[src/rtl/issue_dispatch_unit.sv]
`default_nettype none
// ============================================================================
//  Module      : issue_dispatch_unit
//  Description : Tomasulo issue front end. An in-order instruction queue feeds
//                a decoder. The decoder dispatches the head instruction to one
//                of NUM_RS reservation-station classes, drops unsupported ops,
//                and counts cycles blocked by a full station.
//  Revision    : 1.0 - initial release
// ============================================================================
module issue_dispatch_unit #(
    parameter int NUM_RS      = 3,
    parameter int QUEUE_DEPTH = 4,
    parameter int INSTR_W     = 32,
    parameter int SEL_W       = (NUM_RS > 1) ? $clog2(NUM_RS) : 1
) (
    input  logic                clk,
    input  logic                rst,
    input  logic [INSTR_W-1:0]  instrIn,
    input  logic                instrValid,
    output logic                instrReady,
    input  logic                flush,
    input  logic [NUM_RS-1:0]   isFull,
    output logic                issueValid,
    output logic [INSTR_W-1:0]  issueInstr,
    output logic [1:0]          ALUop,
    output logic [SEL_W-1:0]    ALUSel,
    output logic [NUM_RS-1:0]   ResStationEN,
    output logic                RegDst,
    output logic                vkSrc,
    output logic                illegal,
    output logic [15:0]         stallCount
);
    localparam int               c_PTR_W  = $clog2(QUEUE_DEPTH);
    localparam logic [c_PTR_W:0] c_DEPTH  = (c_PTR_W + 1)'(QUEUE_DEPTH);
    localparam logic [3:0]       c_NUM_RS = 4'(NUM_RS);

    typedef enum logic [1:0] {
        S_EMPTY = 2'd0,
        S_RUN   = 2'd1,
        S_STALL = 2'd2
    } state_t;

    logic [INSTR_W-1:0] r_mem [QUEUE_DEPTH];
    logic [c_PTR_W-1:0] r_head;
    logic [c_PTR_W-1:0] r_tail;
    logic [c_PTR_W:0]   r_count;
    logic [c_PTR_W:0]   w_count_next;
    state_t             r_state;
    state_t             w_state_next;

    logic               r_issue_valid;
    logic [INSTR_W-1:0] r_issue_instr;
    logic [1:0]         r_aluop;
    logic [SEL_W-1:0]   r_alusel;
    logic [NUM_RS-1:0]  r_rsen;
    logic               r_regdst;
    logic               r_vksrc;
    logic               r_illegal;
    logic [15:0]        r_stall;

    logic [INSTR_W-1:0] w_head;
    logic [5:0]         w_op;
    logic [5:0]         w_func;
    logic               w_known;
    logic               w_legal;
    logic [2:0]         w_cls;
    logic [1:0]         w_aluop;
    logic [NUM_RS-1:0]  w_onehot;
    logic               w_target_full;
    logic               w_head_valid;
    logic               w_push;
    logic               w_pop;
    logic               w_dispatch;
    logic               w_drop;
    logic               w_blocked;

    assign w_head       = r_mem[r_head];
    assign w_op         = w_head[31:26];
    assign w_func       = w_head[5:0];
    assign w_head_valid = (r_count != '0);
    // No bypass: a full queue refuses input even when the head leaves this cycle.
    assign instrReady   = (r_count < c_DEPTH);

    // Decode the head instruction into class and ALU operation.
    always_comb begin
        w_known = 1'b1;
        w_cls   = 3'd0;
        w_aluop = 2'd0;
        if (w_op == 6'h00) begin
            case (w_func)
                6'h20:   w_aluop = 2'd0;
                6'h22:   w_aluop = 2'd1;
                6'h24:   w_aluop = 2'd2;
                6'h25:   w_aluop = 2'd3;
                6'h19:   w_cls   = 3'd1;
                6'h1B:   w_cls   = 3'd2;
                default: w_known = 1'b0;
            endcase
        end else if (w_op == 6'h08) begin
            w_aluop = 2'd0;
        end else if (w_op == 6'h0D) begin
            w_aluop = 2'd3;
        end else begin
            w_known = 1'b0;
        end
    end

    // Select the full flag and write-enable bit of the decoded class.
    always_comb begin
        w_target_full = 1'b0;
        w_onehot      = '0;
        for (int i = 0; i < NUM_RS; i++) begin
            if ({1'b0, w_cls} == 4'(i)) begin
                w_target_full = isFull[i];
                w_onehot[i]   = 1'b1;
            end
        end
    end

    // A class index beyond the configured stations is treated as unsupported.
    assign w_legal    = w_known & ({1'b0, w_cls} < c_NUM_RS);
    assign w_dispatch = w_head_valid & ~flush & w_legal & ~w_target_full;
    assign w_drop     = w_head_valid & ~flush & ~w_legal;
    assign w_blocked  = w_head_valid & ~flush & w_legal & w_target_full;
    assign w_pop      = w_dispatch | w_drop;
    assign w_push     = instrValid & instrReady & ~flush;

    // Next occupancy; flush empties the queue outright.
    always_comb begin
        w_count_next = r_count;
        if (flush) begin
            w_count_next = '0;
        end else if (w_push && !w_pop) begin
            w_count_next = r_count + 1'b1;
        end else if (!w_push && w_pop) begin
            w_count_next = r_count - 1'b1;
        end
    end

    // Queue-state tracking: empty, running, or blocked on a full station.
    always_comb begin
        w_state_next = r_state;
        case (r_state)
            S_EMPTY: if (w_push)     w_state_next = S_RUN;
            S_RUN:   if (w_blocked)  w_state_next = S_STALL;
            S_STALL: if (!w_blocked) w_state_next = S_RUN;
            default:                 w_state_next = S_EMPTY;
        endcase
        if (flush || (w_count_next == '0)) begin
            w_state_next = S_EMPTY;
        end
    end

    // Queue storage is written at the tail on every accepted push.
    always_ff @(posedge clk) begin
        if (w_push) begin
            r_mem[r_tail] <= instrIn;
        end
    end

    // Pointers, occupancy and state register.
    always_ff @(posedge clk or posedge rst) begin
        if (rst) begin
            r_head  <= '0;
            r_tail  <= '0;
            r_count <= '0;
            r_state <= S_EMPTY;
        end else begin
            r_count <= w_count_next;
            r_state <= w_state_next;
            if (flush) begin
                r_head <= '0;
                r_tail <= '0;
            end else begin
                if (w_pop)  r_head <= r_head + 1'b1;
                if (w_push) r_tail <= r_tail + 1'b1;
            end
        end
    end

    // Registered issue fields; valid/enable/illegal pulse, the rest hold.
    always_ff @(posedge clk or posedge rst) begin
        if (rst) begin
            r_issue_valid <= 1'b0;
            r_issue_instr <= '0;
            r_aluop       <= '0;
            r_alusel      <= '0;
            r_rsen        <= '0;
            r_regdst      <= 1'b0;
            r_vksrc       <= 1'b0;
            r_illegal     <= 1'b0;
            r_stall       <= '0;
        end else begin
            r_issue_valid <= w_dispatch;
            r_rsen        <= w_dispatch ? w_onehot : '0;
            r_illegal     <= w_drop;
            if (w_dispatch) begin
                r_issue_instr <= w_head;
                r_aluop       <= w_aluop;
                r_alusel      <= w_cls[SEL_W-1:0];
                r_regdst      <= (w_op == 6'h00);
                r_vksrc       <= (w_op == 6'h00);
            end
            if (w_blocked && (r_stall != 16'hFFFF)) begin
                r_stall <= r_stall + 1'b1;
            end
        end
    end

    assign issueValid   = r_issue_valid;
    assign issueInstr   = r_issue_instr;
    assign ALUop        = r_aluop;
    assign ALUSel       = r_alusel;
    assign ResStationEN = r_rsen;
    assign RegDst       = r_regdst;
    assign vkSrc        = r_vksrc;
    assign illegal      = r_illegal;
    assign stallCount   = r_stall;

endmodule
`default_nettype wire
[config.mk]
export PLATFORM = asap7
export DESIGN_NAME = issue_dispatch_unit
export DESIGN_NICKNAME = d
export VERILOG_FILES = /design/src/rtl/issue_dispatch_unit.sv
export SDC_FILE = /design/constraint.sdc
export NUM_CORES = 1
export LEC_CHECK = 0
export ABC_CLOCK_PERIOD_IN_PS = 346
export BUFFER_PORTS_ARGS = -buffer_cell BUFx2_ASAP7_75t_R
export CORE_MARGIN = 2
export CORE_UTILIZATION = 50
export CORNER = BC
export DETAILED_ROUTE_END_ITERATION = 16
export HOLD_SLACK_MARGIN = 3.0
export PLACE_DENSITY = 0.71
export SETUP_SLACK_MARGIN = 10.0
export SYNTH_ARGS = -nofsm -noshare
export SYNTH_HDL_FRONTEND = slang
export SYNTH_SLANG_ARGS = --single-unit
[constraint.sdc]
# times in ps, capacitances in fF
create_clock -name clk -period 346 [get_ports clk]
set_input_delay 51.9 -clock clk [delete_from_list [all_inputs] [get_ports clk]]
set_output_delay 51.9 -clock clk [all_outputs]
set_load 5 [all_outputs]
# --- Yosys cells after proc, flatten, opt, wreduce, memory -nomap -nowiden ---
# Memories as Yosys holds them, arrays and structs flattened.
# Cells that the tools add are included.
totals:
  regBits: 65
  ramBits: 128
  input_bits: 39
  out_inout_bits: 60
  elab_cells: 80
  mem_count: 1
mem_list:
  columns: ["memory", "depth", "width", "read_ports", "rd_ports_with_merged_regs", "write_ports", "line_no", "source"]
  rows:
  - ["r_mem", 4, 32, 1, 0, 1, "43", "logic [INSTR_W-1:0] r_mem [QUEUE_DEPTH];"]
classes:
  addsub: 5
  n_lt_le_gt_ge: 2
  eq_ne: 11
  n_mux: 26
  bitwise_logic: 12
  reduce_logical: 12
ops:
  columns: ["operator", "n"]
  rows:
  - ["6-bit == test (second input constant)", 4]
  - ["16-bit by 1-bit adder with 16-bit output (second input constant)", 1]
  - ["2-bit 2-to-1 mux", 8]
  - ["16-bit inequality test (second input constant)", 1]
  - ["6-bit by 4-bit == test with 1-bit output (second input constant)", 2]
  - ["6-bit by 5-bit == test with 1-bit output (second input constant)", 2]
  - ["1-bit 2-to-1 mux", 12]
  - ["3-bit 2-to-1 mux", 4]
  - ["1-bit AND", 8]
  - ["6-bit zero test", 1]
  - ["2-bit one-hot mux with 3 select lines", 1]
  - ["3-bit nonzero test", 2]
  - ["6-bit OR reduction", 1]
  - ["2-bit by 1-bit adder with 2-bit output (second input constant)", 2]
  - ["2-bit one-hot mux with 2 select lines", 1]
  - ["2-bit nonzero test", 2]
  - ["3-bit by 1-bit adder with 3-bit output (second input constant)", 1]
  - ["3-bit by 1-bit == test with 1-bit output (second input constant)", 1]
  - ["3-bit by 2-bit == test with 1-bit output (second input constant)", 1]
  - ["1-bit logical AND", 3]
  - ["3-bit zero test", 1]
  - ["3-bit by 2-bit less-than comparator with 1-bit output (second input constant)", 1]
  - ["3-bit less-than comparator (second input constant)", 1]
  - ["1-bit inverter", 3]
  - ["3 further kinds", 4]

# --- Depth between registers and ports, before layout ---
# Gate-level depths: netlist (run 1).
# An unclocked memory read counts as a cell.
logic_depth:
  ltp_word: 15
  mapped_depth: 14
  ltp_nobuf: 12

# --- Worst setup path after synthesis (run 1) ---
# OpenSTA, ideal clock, no wires.
synth_path:
  path_type: "flip-flop to flip-flop"
  startpoint: "reg r_head[1]"
  endpoint: "reg r_count[2]"
  setup_ps: 14.7
  t_arrival_ps: 308.4
  required_ps: 331.3
  slack_ps: 22.9
  path_stages_with_launch: 14
  path_buffers: 1
  period_less_slack_ps: 323.1
  cell_sequence: "DFFASRHQNx1 > INVx2 > BUFx2 > OA211x2 > AO21x1 > NOR3x2 > OA211x2 > NOR3x1 > OAI21x1 > AND2x2 > FAx1 > AO21x1 > AND3x1 > AO21x1"
synth_between:
  elab_chain_cells: 15
  elab_cells_between_ends: 37
  cone_classes: "1 x order compare; 10 x eq/ne; 11 x mux; 7 x bitwise; 7 x reduce/logical; 1 x memory"
synth_lines:
  columns: ["element", "line_no", "source"]
  rows:
  - ["start, declared", "44", "logic [c_PTR_W-1:0] r_head;"]
  - ["start signal, assigned", "175", "if (w_pop) r_head <= r_head + 1'b1;"]
  - ["memory read 4 x 32 bit (*)", null, null]
  - ["parallel branches: the longest is 9 deep, another holds 3-bit by 2-bit less-than comparator with 1-bit output", null, null]
  - ["1-bit OR (*)", "125", "assign w_pop = w_dispatch | w_drop;"]
  - ["1-bit zero test", "133", "end else if (w_push && !w_pop) begin"]
  - ["1-bit logical AND", "133", null]
  - ["3-bit 2-to-1 mux", "133", null]
  - ["3-bit 2-to-1 mux", "131", "if (flush) begin"]
  - ["end signal, assigned", "169", "r_count <= w_count_next;"]
  - ["end, declared", "46", "logic [c_PTR_W:0] r_count;"]
# Every way passes the cells marked *.
# A chain may end at the register's enable or synchronous reset.

# --- Final worst setup path (run 1) ---
layout_path:
  startpoint: "reg r_head[1]"
  endpoint: "reg r_stall[4], in the netlist stallCount[4]"
layout_between:
  elab_chain_cells: 10
  elab_cells_between_ends: 28
  cone_classes: "1 x order compare; 10 x eq/ne; 9 x mux; 3 x bitwise; 4 x reduce/logical; 1 x memory"
layout_lines:
  columns: ["element", "line_no", "source"]
  rows:
  - ["memory read 4 x 32 bit (*)", null, null]
  - ["parallel branches: the longest is 7 deep, another holds 3-bit by 2-bit less-than comparator with 1-bit output", null, null]
  - ["1-bit AND (*)", "124", "assign w_blocked = w_head_valid & ~flush & w_legal & w_target_full;"]
  - ["1-bit logical AND (*)", "204", "if (w_blocked && (r_stall != 16'hFFFF)) begin"]
  - ["end signal, assigned", "205", "r_stall <= r_stall + 1'b1;"]
  - ["end, declared", "59", "logic [15:0] r_stall;"]
# Marked as above.

==> out/metrics.csv, run 1 <==
metric,value,unit
status,"complete, no violations",
clk_latency,65,ps
syn_area_per_cell,0.135,µm²
crit_top_cell,OA211x2,
required,396,ps
synth_ff_type,DFFHQNx1,
dp_slack,18.2,ps
slowest_delay,50,ps
place_inst,1195,
grt_pass1_vias,7486,
leakagePower,0.0840,µW
finalCriticalPeriod,329,ps
rr_startpoint,r_head[1],
grt_max_degree,66,
drv_slew,0,
initial_core_util,51.2,%
cts_root_buffer,BUFx4,
grtUsagem3,13.1,%
total_power,4180,µW
drive_gt1_share,29.1,%
post-route-period-util,95.1,%
cp_max_fo,33,
crit_arrival,379,ps
cp-start-kind,flip-flop,
core_area,249,µm²
worstHoldPathType,in -> reg,
syn_to_final_growth,16.7,%
min-delay-start,instrIn[13],
power_density,28000,nW/µm²
fp.dieW,20.0,µm
fin_ws,16.8,ps
yosys.cell_types.count,35,
cts_buffers,17,
io_buffers,98,
m4_usage,1.83,%
fillCellCount,1320,
grt_usage,6.93,%
nets,1166,
place.gp.congestion,0.540,
rsz0062_at_grt,false,
use_m2,16.6,%
via_per_inst,6.65,
die_area,399,µm²
synth.cell_area,128,µm²
drc,0,
clock_skew,5.24,ps
syn_inst,950,
cts_tree,built,
io_pins,99,
crit_slowest_cell,DFFASRHQNx1,
crit_path_start,r_head[1],
drt_iter0_drc,225,
die_h,20.0,µm
end_kind,flip-flop,
grt-ovfl-total,0,
grt.busiest_layer,M2,
diodes,0,
relSlewSlack,48.2,%
cts.sinks,193,
cp_cell_sequence,BUFx6f > OA211x2 > OR4x1 > NOR3x2 > OA211x2 > OA31x2 > NAND2x2 > OR5x1 > XNOR2x2,
crit_type,reg -> reg,
max_cap_violations,0,
post-dp-hpwl,1630,µm
cts_max_level,4,
fmax,3.04,GHz
ys_warn_count,1,
final_antenna_net_count,0,
tightest_slew,166,ps
fp-row-count,58,
wire_per_inst,1.85,µm
fin_setup_tns,0,ps
hold_viol_final,0,
ys_seq_elements,193,
firstDrtPassIters,4,
grt_pass1_wl,3720,µm
vias,8343,
async_reset_ff_share,33.7,%
yosysSeqAreaShare,48.5,%
setup_violations,0,
clockBufferDepth,2,
max-vdd-ir-drop,7.39,mV
wirelength,2330,µm
clk_pin_slew,16,ps
whs,5.62,ps
fin_cells,1255,
cell usage in the layout, fill, tap and decap left out, types with 4 or more instances in the layout:
| cell type | count |
|---|---|
| OA211x2 | 61 |
| NAND2x1 | 61 |
| XNOR2x2 | 11 |
| INVx2 | 4 |
| AOI211x1 | 4 |
| OA21x2 | 31 |
| DFFASRHQNx1 | 65 |
| AO21x1 | 147 |
| OR3x1 | 29 |
| TIEHIx1 | 65 |
| AND2x2 | 18 |
| OAI21x1 | 7 |
| INVx1 | 120 |
| OR2x2 | 13 |
| BUFx10 | 17 |
| AOI21x1 | 5 |
| BUFx6f | 8 |
| BUFx2 | 126 |
| BUFx3 | 15 |
| OR4x1 | 7 |
| AND3x1 | 13 |
| DFFHQNx1 | 128 |
| NOR2x1 | 141 |
final cells by class:
type	count	area (µm²)	area share [%]
clock buffers	19	4.04	2.71
flip-flops and latches	193	62.0	41.5
inverters	124	5.48	3.68
clock inverters	13	3.65	2.44
repair buffers	150	11.9	7.96
multi-input cells	575	55.9	37.5
tie cells	65	2.84	1.91
well taps	116	3.38	2.27
final timing paths:
kind	endpoint	slack, ps	cells past startpoint
min in group asynchronous	issueInstr[11]	24	3
hold / removal	r_mem[3][13]	6	2
hold reg to reg	issueInstr[29]	40	1
setup reg to reg	stallCount[4]	17	9
setup / recovery	stallCount[4]	17	9
max in group asynchronous	r_tail[1]	275	3
logic make-up after synthesis:
| kind of cell | synth area share (%) |
|---|---|
| buffers and inverters | 7.84 |
| and+or+nand+nor | 21.1 |
| xor gates and xnor gates | 1.92 |
| DFF | 48.5 |
| other | 0.0342 |
| AOI/OAI and AO/OA | 20.5 |
| adders and majority gates | 0.160 |
layer usage:
metal	wire length, µm	share of wire, %
M2	1010	43
M3	1090	47
M4	148	6.4
M5	84	3.6
M6	0	0
M7	0	0
cell usage after synthesis (all sizes together) (13+ instances only):
cell | count | area share, %
OA211 | 61 | 5.6
DFFASRHQN | 65 | 19
OR3 | 29 | 2.0
DFFHQN | 128 | 29
NOR2 | 143 | 9.8
OA21 | 31 | 2.5
AND3 | 15 | 1.0
AND2 | 18 | 1.2
OR2 | 13 | 0.89
AO21 | 148 | 10
BUF | 57 | 3.6
NAND2 | 63 | 4.4
XNOR2 | 14 | 1.8
INV | 124 | 4.3
where the power goes:
part           total (µW)  internal (µW)  switching, µW
logic                1710            885            826
registers            1700           1430            262
clock network         776            379            397
total                4180           2700           1490
per-stage QoR:
| step | instance area (µm²) | util (%) |
|---|---|---|
| floorplan | 131 | - |
| global placement | 139 | 55.9 |
| detailed placement | 139 | 55.9 |
| CTS | 148 | 59.4 |
| global route | 149 | 59.8 |
| finish | 149 | 59.8 |
timing repair:
item | CTS | global route
hold buffers | 16 | 12
hold endpoints to repair | 42 | 25
setup buffers | 0 | 0
endpoints found under the setup margin | 0 | 10
gates resized for setup | 0 | 2
critical path: cells and delay by family (launching register included):
family / cells / cell delay [ps]
and+or+nand+nor: 4 / 113
AOI/OAI and AO/OA: 3 / 94
DFF: 1 / 50
buffers and inverters: 1 / 24
xor gates and xnor gates: 1 / 21
registers in the layout (all words and copies together) (netlist names):
name          count
illegal           1
stallCount       16
issueInstr       32
r_head            2
issueValid        1
ResStationEN      3
ALUop             2
r_tail            2
r_mem           128
ALUSel            2
r_count           3
vkSrc             1
Power figures use the tool's default switching activity.
==> inputs of run 2 (changes only) <==
Settings changed: CORE_MARGIN 2 to unset.
==> out/metrics.csv, run 2 (synthesis gave the netlist of run 1 again) <==
metric,value,unit,change
status,"complete, no violations",,
path_delay_family,compound AO/OA/AOI/OAI gates,,
setup_violations,0,,unchanged
grt_max_degree,65,,-1.5%
drc,0,,unchanged
max_cap_violations,0,,unchanged
top_register,r_mem,,
clk_pin_slew,16,ps,about the same
drive_gt1_share,28.9,%,-0.25 points
critPathBufInv,3,,+2
die_area,324,µm²,-19%
crit_type,reg -> reg,,
cp_max_fo,28,,-15%
crit_slowest_cell,DFFASRHQNx1,,
dp_slack,12.8,ps,-5.48 ps
min-delay-start,instrIn[4],,
crit_arrival,377,ps,-2 ps
fp.dieW,18.0,µm,-10%
pwr-share-comb,41.4,%,+0.5 points
switching_power,1440,µW,-3.3%
end_kind,flip-flop,,
io_pins,99,,unchanged
clk_latency,64,ps,about the same
rr_startpoint,r_head[1],,
fp-row-count,58,,unchanged
slowest_delay,48,ps,about the same
cts.sinks,193,,unchanged
drt_iter0_drc,166,,-26%
required,395,ps,about the same
m2_length,967,µm,-4.1%
layout_commonest_cell,AO21x1,,
grt_pass1_vias,7498,,+0.16%
power_density,27900,nW/µm²,-0.38%
drv_slew,0,,unchanged
fin_ws,17.8,ps,+0.956 ps
final_antenna_net_count,0,,unchanged
core_area,249,µm²,unchanged
grt_pass1_wl,3610,µm,-2.7%
syn_to_final_growth,15.4,%,
dpl_cell_area,139,µm²,about the same
place.gp.congestion,0.545,,+0.85%
io_buffers,98,,unchanged
netSwitchingFraction,34.9,%,-0.66 points
wirelength,2230,µm,-4.2%
vias,8294,,-0.59%
cts_tree,built,,
hold_viol_final,0,,unchanged
clock_skew,5.01,ps,-0.224 ps
wl_m3,1020,µm,-6.4%
fin_cells,1251,,-0.32%
post-route-period-util,94.9,%,-0.28 points
finalCriticalPeriod,328,ps,-0.957 ps
p_clk_share,17.4,%,-1.1 points
layout_common_cells,"AO21x1 (147), NOR2x1 (141), DFFHQNx1 (128), BUFx2 (124), INVx1 (120)",,
cts_buffers,17,,unchanged
cp_cell_sequence,INVx2 > OA211x2 > OR4x1 > NOR3x2 > AO21x1 > OAI21x1 > BUFx3 > NAND2x2 > BUFx6f > OR3x1 > OA21x2,,
initial_core_util,51.2,%,unchanged
cts_root_buffer,BUFx4,,
fmax,3.05,GHz,+0.29%
wire_per_inst,1.78,µm,-3.9%
rsz0062_at_grt,true,,
nets,1162,,-0.34%
cp-start-kind,flip-flop,,
relSlewSlack,43.1,%,-5.2 points
fin_area,148,µm²,-1.1%
p_int,2680,µW,-0.48%
leakagePower,0.0833,µW,-0.83%
cts_max_level,4,,unchanged
place_inst,1194,,-0.084%
clockBufferDepth,2,,unchanged
firstDrtPassIters,2,,-2
seqPwrFrac,41.2,%,+0.7 points
post-cts-setup-buffer-count,0,,unchanged
die_h,18.0,µm,-10%
grt-ovfl-total,0,,unchanged
post-dp-hpwl,1510,µm,-7.1%
crit_path_start,r_head[1],,
tightest_slew,182,ps,+16.5 ps
largest_reg_flops,128,,unchanged
wl_m4,180,µm,+22%
fin_setup_tns,0,ps,unchanged
fillCellCount,1339,,+1.4%
grt_usage,8.46,%,+1.5 points
routed.top_layer,M5,,
via_per_inst,6.63,,-0.27%
worstHoldPathType,in -> reg,,
max-vdd-ir-drop,7.38,mV,about the same
diodes,0,,unchanged
## run 2: worst paths after layout
kind | slack [ps] | endpoint | cells past startpoint
setup / recovery | 18 | issueInstr[19] | 11
hold reg to reg | 40 | ALUop[1] | 1
max in group asynchronous | 259 | r_head[0] | 4
setup reg to reg | 18 | issueInstr[19] | 11
min in group asynchronous | 10 | issueInstr[11] | 3
hold / removal | 5 | r_mem[2][4] | 2
## run 2: power by group through the flow
stage	sequential (µW)	clock (µW)	combinational (µW)
after floorplan	1710	0	1500
after global placement	1720	0	1680
after detailed placement	1720	0	1690
after CTS	1700	725	1700
after global routing	1720	748	1790
final	1700	718	1710
## run 2: routing by layer
metal	up-vias	track usage (%)
M7	-	0
M5	0	2.39
M1	3359	-
M6	0	0
M4	67	2.37
M2	4494	20.8
M3	374	16.1
## run 2: what timing repair did
| item | in CTS | in global routing |
|---|---|---|
| hold buffers | 5 | 20 |
| setup endpoints to repair | 0 | 23 |
| endpoints found under the hold margin | 27 | 59 |
| resized for setup | 0 | 4 |
## run 2: stage by stage
| stage | utilization, % | hold WS [ps] | power [µW] |
|---|---|---|---|
| detailed placement | 55.9 | 39.7 | 3420 |
| CTS | 58.5 | 3.01 | 4120 |
| floorplan | - | 38.1 | 3210 |
| finish | 59.1 | 4.91 | 4120 |
| global route | 59.1 | 3.11 | 4250 |
| global placement | 55.9 | 39.5 | 3400 |
## run 2: cell type report
class | instances | area (µm²) | area share (%)
Sequential cell | 193 | 62.0 | 42.0
Multi-Input combinational cell | 575 | 55.9 | 37.9
Timing Repair Buffer | 146 | 11.6 | 7.88
Inverter | 124 | 5.51 | 3.74
Clock buffer | 20 | 4.11 | 2.79
Tap cell | 116 | 3.38 | 2.29
Tie cell | 65 | 2.84 | 1.93
Clock inverter | 12 | 2.14 | 1.45
==> inputs of run 3 (changes only) <==
Settings changed: CORE_ASPECT_RATIO set to 0.75.
==> out/metrics.csv, run 3 (synthesis gave the netlist of run 1 again) <==
metric,value,unit,change
cp-start-kind,flip-flop,,
use_m2,23.6,%,+2.8 points
total_power,4170,µW,+1.3%
wire_per_inst,1.88,µm,+5.5%
m4_usage,2.69,%,+0.32 points
drc,0,,unchanged
crit_slowest_cell,DFFASRHQNx1,,
fp.dieW,20.5,µm,+14%
grt_max_degree,66,,+1.5%
drv_slew,0,,unchanged
critPathBufInv,1,,-2
post-route-period-util,95.8,%,+0.91 points
reg2reg_slack,15,ps,-3 ps
die_area,324,µm²,+0.20%
crit_path_end,stallCount[4],,
crit_top_cell,OA211x2,,
tightest_slew,229,ps,+47.2 ps
fillCellCount,1316,,-1.7%
seqPwrFrac,40.7,%,-0.5 points
power_density,28300,nW/µm²,+1.5%
io_pins,99,,unchanged
clk_latency,64,ps,about the same
place.gp.congestion,0.551,,+1.1%
required,394,ps,about the same
rr_startpoint,r_head[1],,
finalCriticalPeriod,331,ps,+3.15 ps
layout_common_cells,"AO21x1 (147), NOR2x1 (141), BUFx2 (128), DFFHQNx1 (128), INVx1 (120)",,
largest_reg_flops,128,,unchanged
status,"complete, no violations",,
via_per_inst,6.77,,+2.2%
p_int,2740,µW,+2.0%
cts_max_level,4,,unchanged
relSlewSlack,28.3,%,-15 points
crit_arrival,380,ps,+3 ps
drt_iter0_drc,157,,-5.4%
nets,1164,,+0.17%
cts.sinks,193,,unchanged
fp-row-count,50,,-14%
syn_to_final_growth,15.2,%,
fin_setup_tns,0,ps,unchanged
p_clk_share,18.1,%,+0.7 points
wirelength,2330,µm,+4.3%
pwr-share-comb,41.2,%,-0.2 points
grt-ovfl-total,0,,unchanged
max_cap_violations,0,,unchanged
diodes,0,,unchanged
final_antenna_net_count,0,,unchanged
crit_path_start,r_head[1],,
worstHoldPathType,in -> reg,,
hold_viol_final,0,,unchanged
top_register,r_mem,,
cp.depth,9,,-2
cts_tree,built,,
grt.busiest_layer,M2,,
r2r_end,stallCount[4],,
cp_max_fo,33,,+18%
io_buffers,98,,unchanged
cts_buffers,17,,unchanged
crit_type,reg -> reg,,
end_kind,flip-flop,,
clockBufferDepth,2,,unchanged
slowest_delay,51,ps,+3 ps
setup_violations,0,,unchanged
netSwitchingFraction,34.4,%,-0.42 points
fmax,3.02,GHz,-0.95%
core_area,249,µm²,-0.35%
clock_skew,4.92,ps,-0.0957 ps
post-dp-hpwl,1580,µm,+4.3%
grtUsagem3,15.7,%,-0.43 points
grt_usage,8.93,%,+0.47 points
grt_pass1_wl,3710,µm,+2.5%
cts_root_buffer,BUFx4,,
drive_gt1_share,29.0,%,+0.13 points
initial_core_util,51.4,%,+0.18 points
firstDrtPassIters,3,,+1
reg2reg_depth,9,,-2
rsz0062_at_grt,false,,
clk_pin_slew,13,ps,-2 ps
path_delay_family,simple AND/OR/NAND/NOR gates,,
switching_power,1440,µW,about the same
layout_commonest_cell,AO21x1,,
cp_cell_sequence,BUFx6f > OA211x2 > OR4x1 > NOR3x2 > OA211x2 > OA31x2 > NAND2x2 > OR5x1 > XNOR2x2,,
leakagePower,0.0834,µW,+0.22%
max-vdd-ir-drop,6.68,mV,-9.5%
vias,8379,,+1.0%
die_h,15.8,µm,-12%
grt_pass1_vias,7522,,+0.32%
-- run 3: per-layer routing --
metal	vias up	routed length (µm)	part of all wire (%)
M4	58	221	9.5
M6	0	0	0
M7	-	0	0
M1	3363	-	-
M3	400	1010	43
M2	4558	1040	45
M5	0	57	2.5
-- run 3: how the worst min path moves through the flow --
| stage | from | end | cells past startpoint |
|---|---|---|---|
| after detailed placement | issueInstr[29] | issueInstr[29] | 1 |
| after CTS | instrIn[18] | r_mem[0][18] | 2 |
| final | instrIn[9] | r_mem[1][9] | 2 |
| after floorplan | ALUop[1] | ALUop[1] | 1 |
| after global placement | issueInstr[29] | issueInstr[29] | 1 |
| after global routing | instrIn[9] | r_mem[1][9] | 2 |
-- run 3: power groups by stage --
| stage | logic (µW) | registers (µW) | clock network, µW |
|---|---|---|---|
| floorplan | 1500 | 1710 | 0 |
| global placement | 1690 | 1720 | 0 |
| detailed placement | 1700 | 1730 | 0 |
| CTS | 1710 | 1700 | 759 |
| global route | 1800 | 1720 | 784 |
| finish | 1720 | 1700 | 755 |
-- run 3: timing repair --
action	CTS	global route
setup buffers	0	1
setup endpoints to repair	0	24
endpoints found under the hold margin	14	69
hold buffers	8	21
gates resized for setup	0	5
-- run 3: per-stage QoR --
step	std cells	instance area [µm²]	utilization (%)	setup WS [ps]	hold slack [ps]
finish	1237	147	59.2	14.6	7.31
global route	1237	147	59.2	10.8	3.77
CTS	1215	146	58.5	12.2	3.00
detailed placement	1175	138	55.7	14.9	39.8
global placement	1175	138	55.7	19.4	39.6
floorplan	1014	131	-	22.9	38.1
-- run 3: final cells by class --
class | instances | area (µm²) | area share, %
Sequential cell | 193 | 62.0 | 42.1
Tap cell | 100 | 2.92 | 1.98
Timing Repair Buffer | 148 | 11.6 | 7.89
Clock inverter | 9 | 1.62 | 1.10
Inverter | 124 | 5.51 | 3.74
Tie cell | 65 | 2.84 | 1.93
Multi-Input combinational cell | 575 | 55.9 | 38.0
Clock buffer | 23 | 4.84 | 3.29
-- run 3: worst reg2reg max path: stages, from the launching register on --
cell and delay, ps:
DFFASRHQNx1 51, BUFx6f 28, OA211x2 38, OR4x1 37, NOR3x2 19, OA211x2 28, OA31x2 33, NAND2x2 22
OR5x1 39, XNOR2x2 21
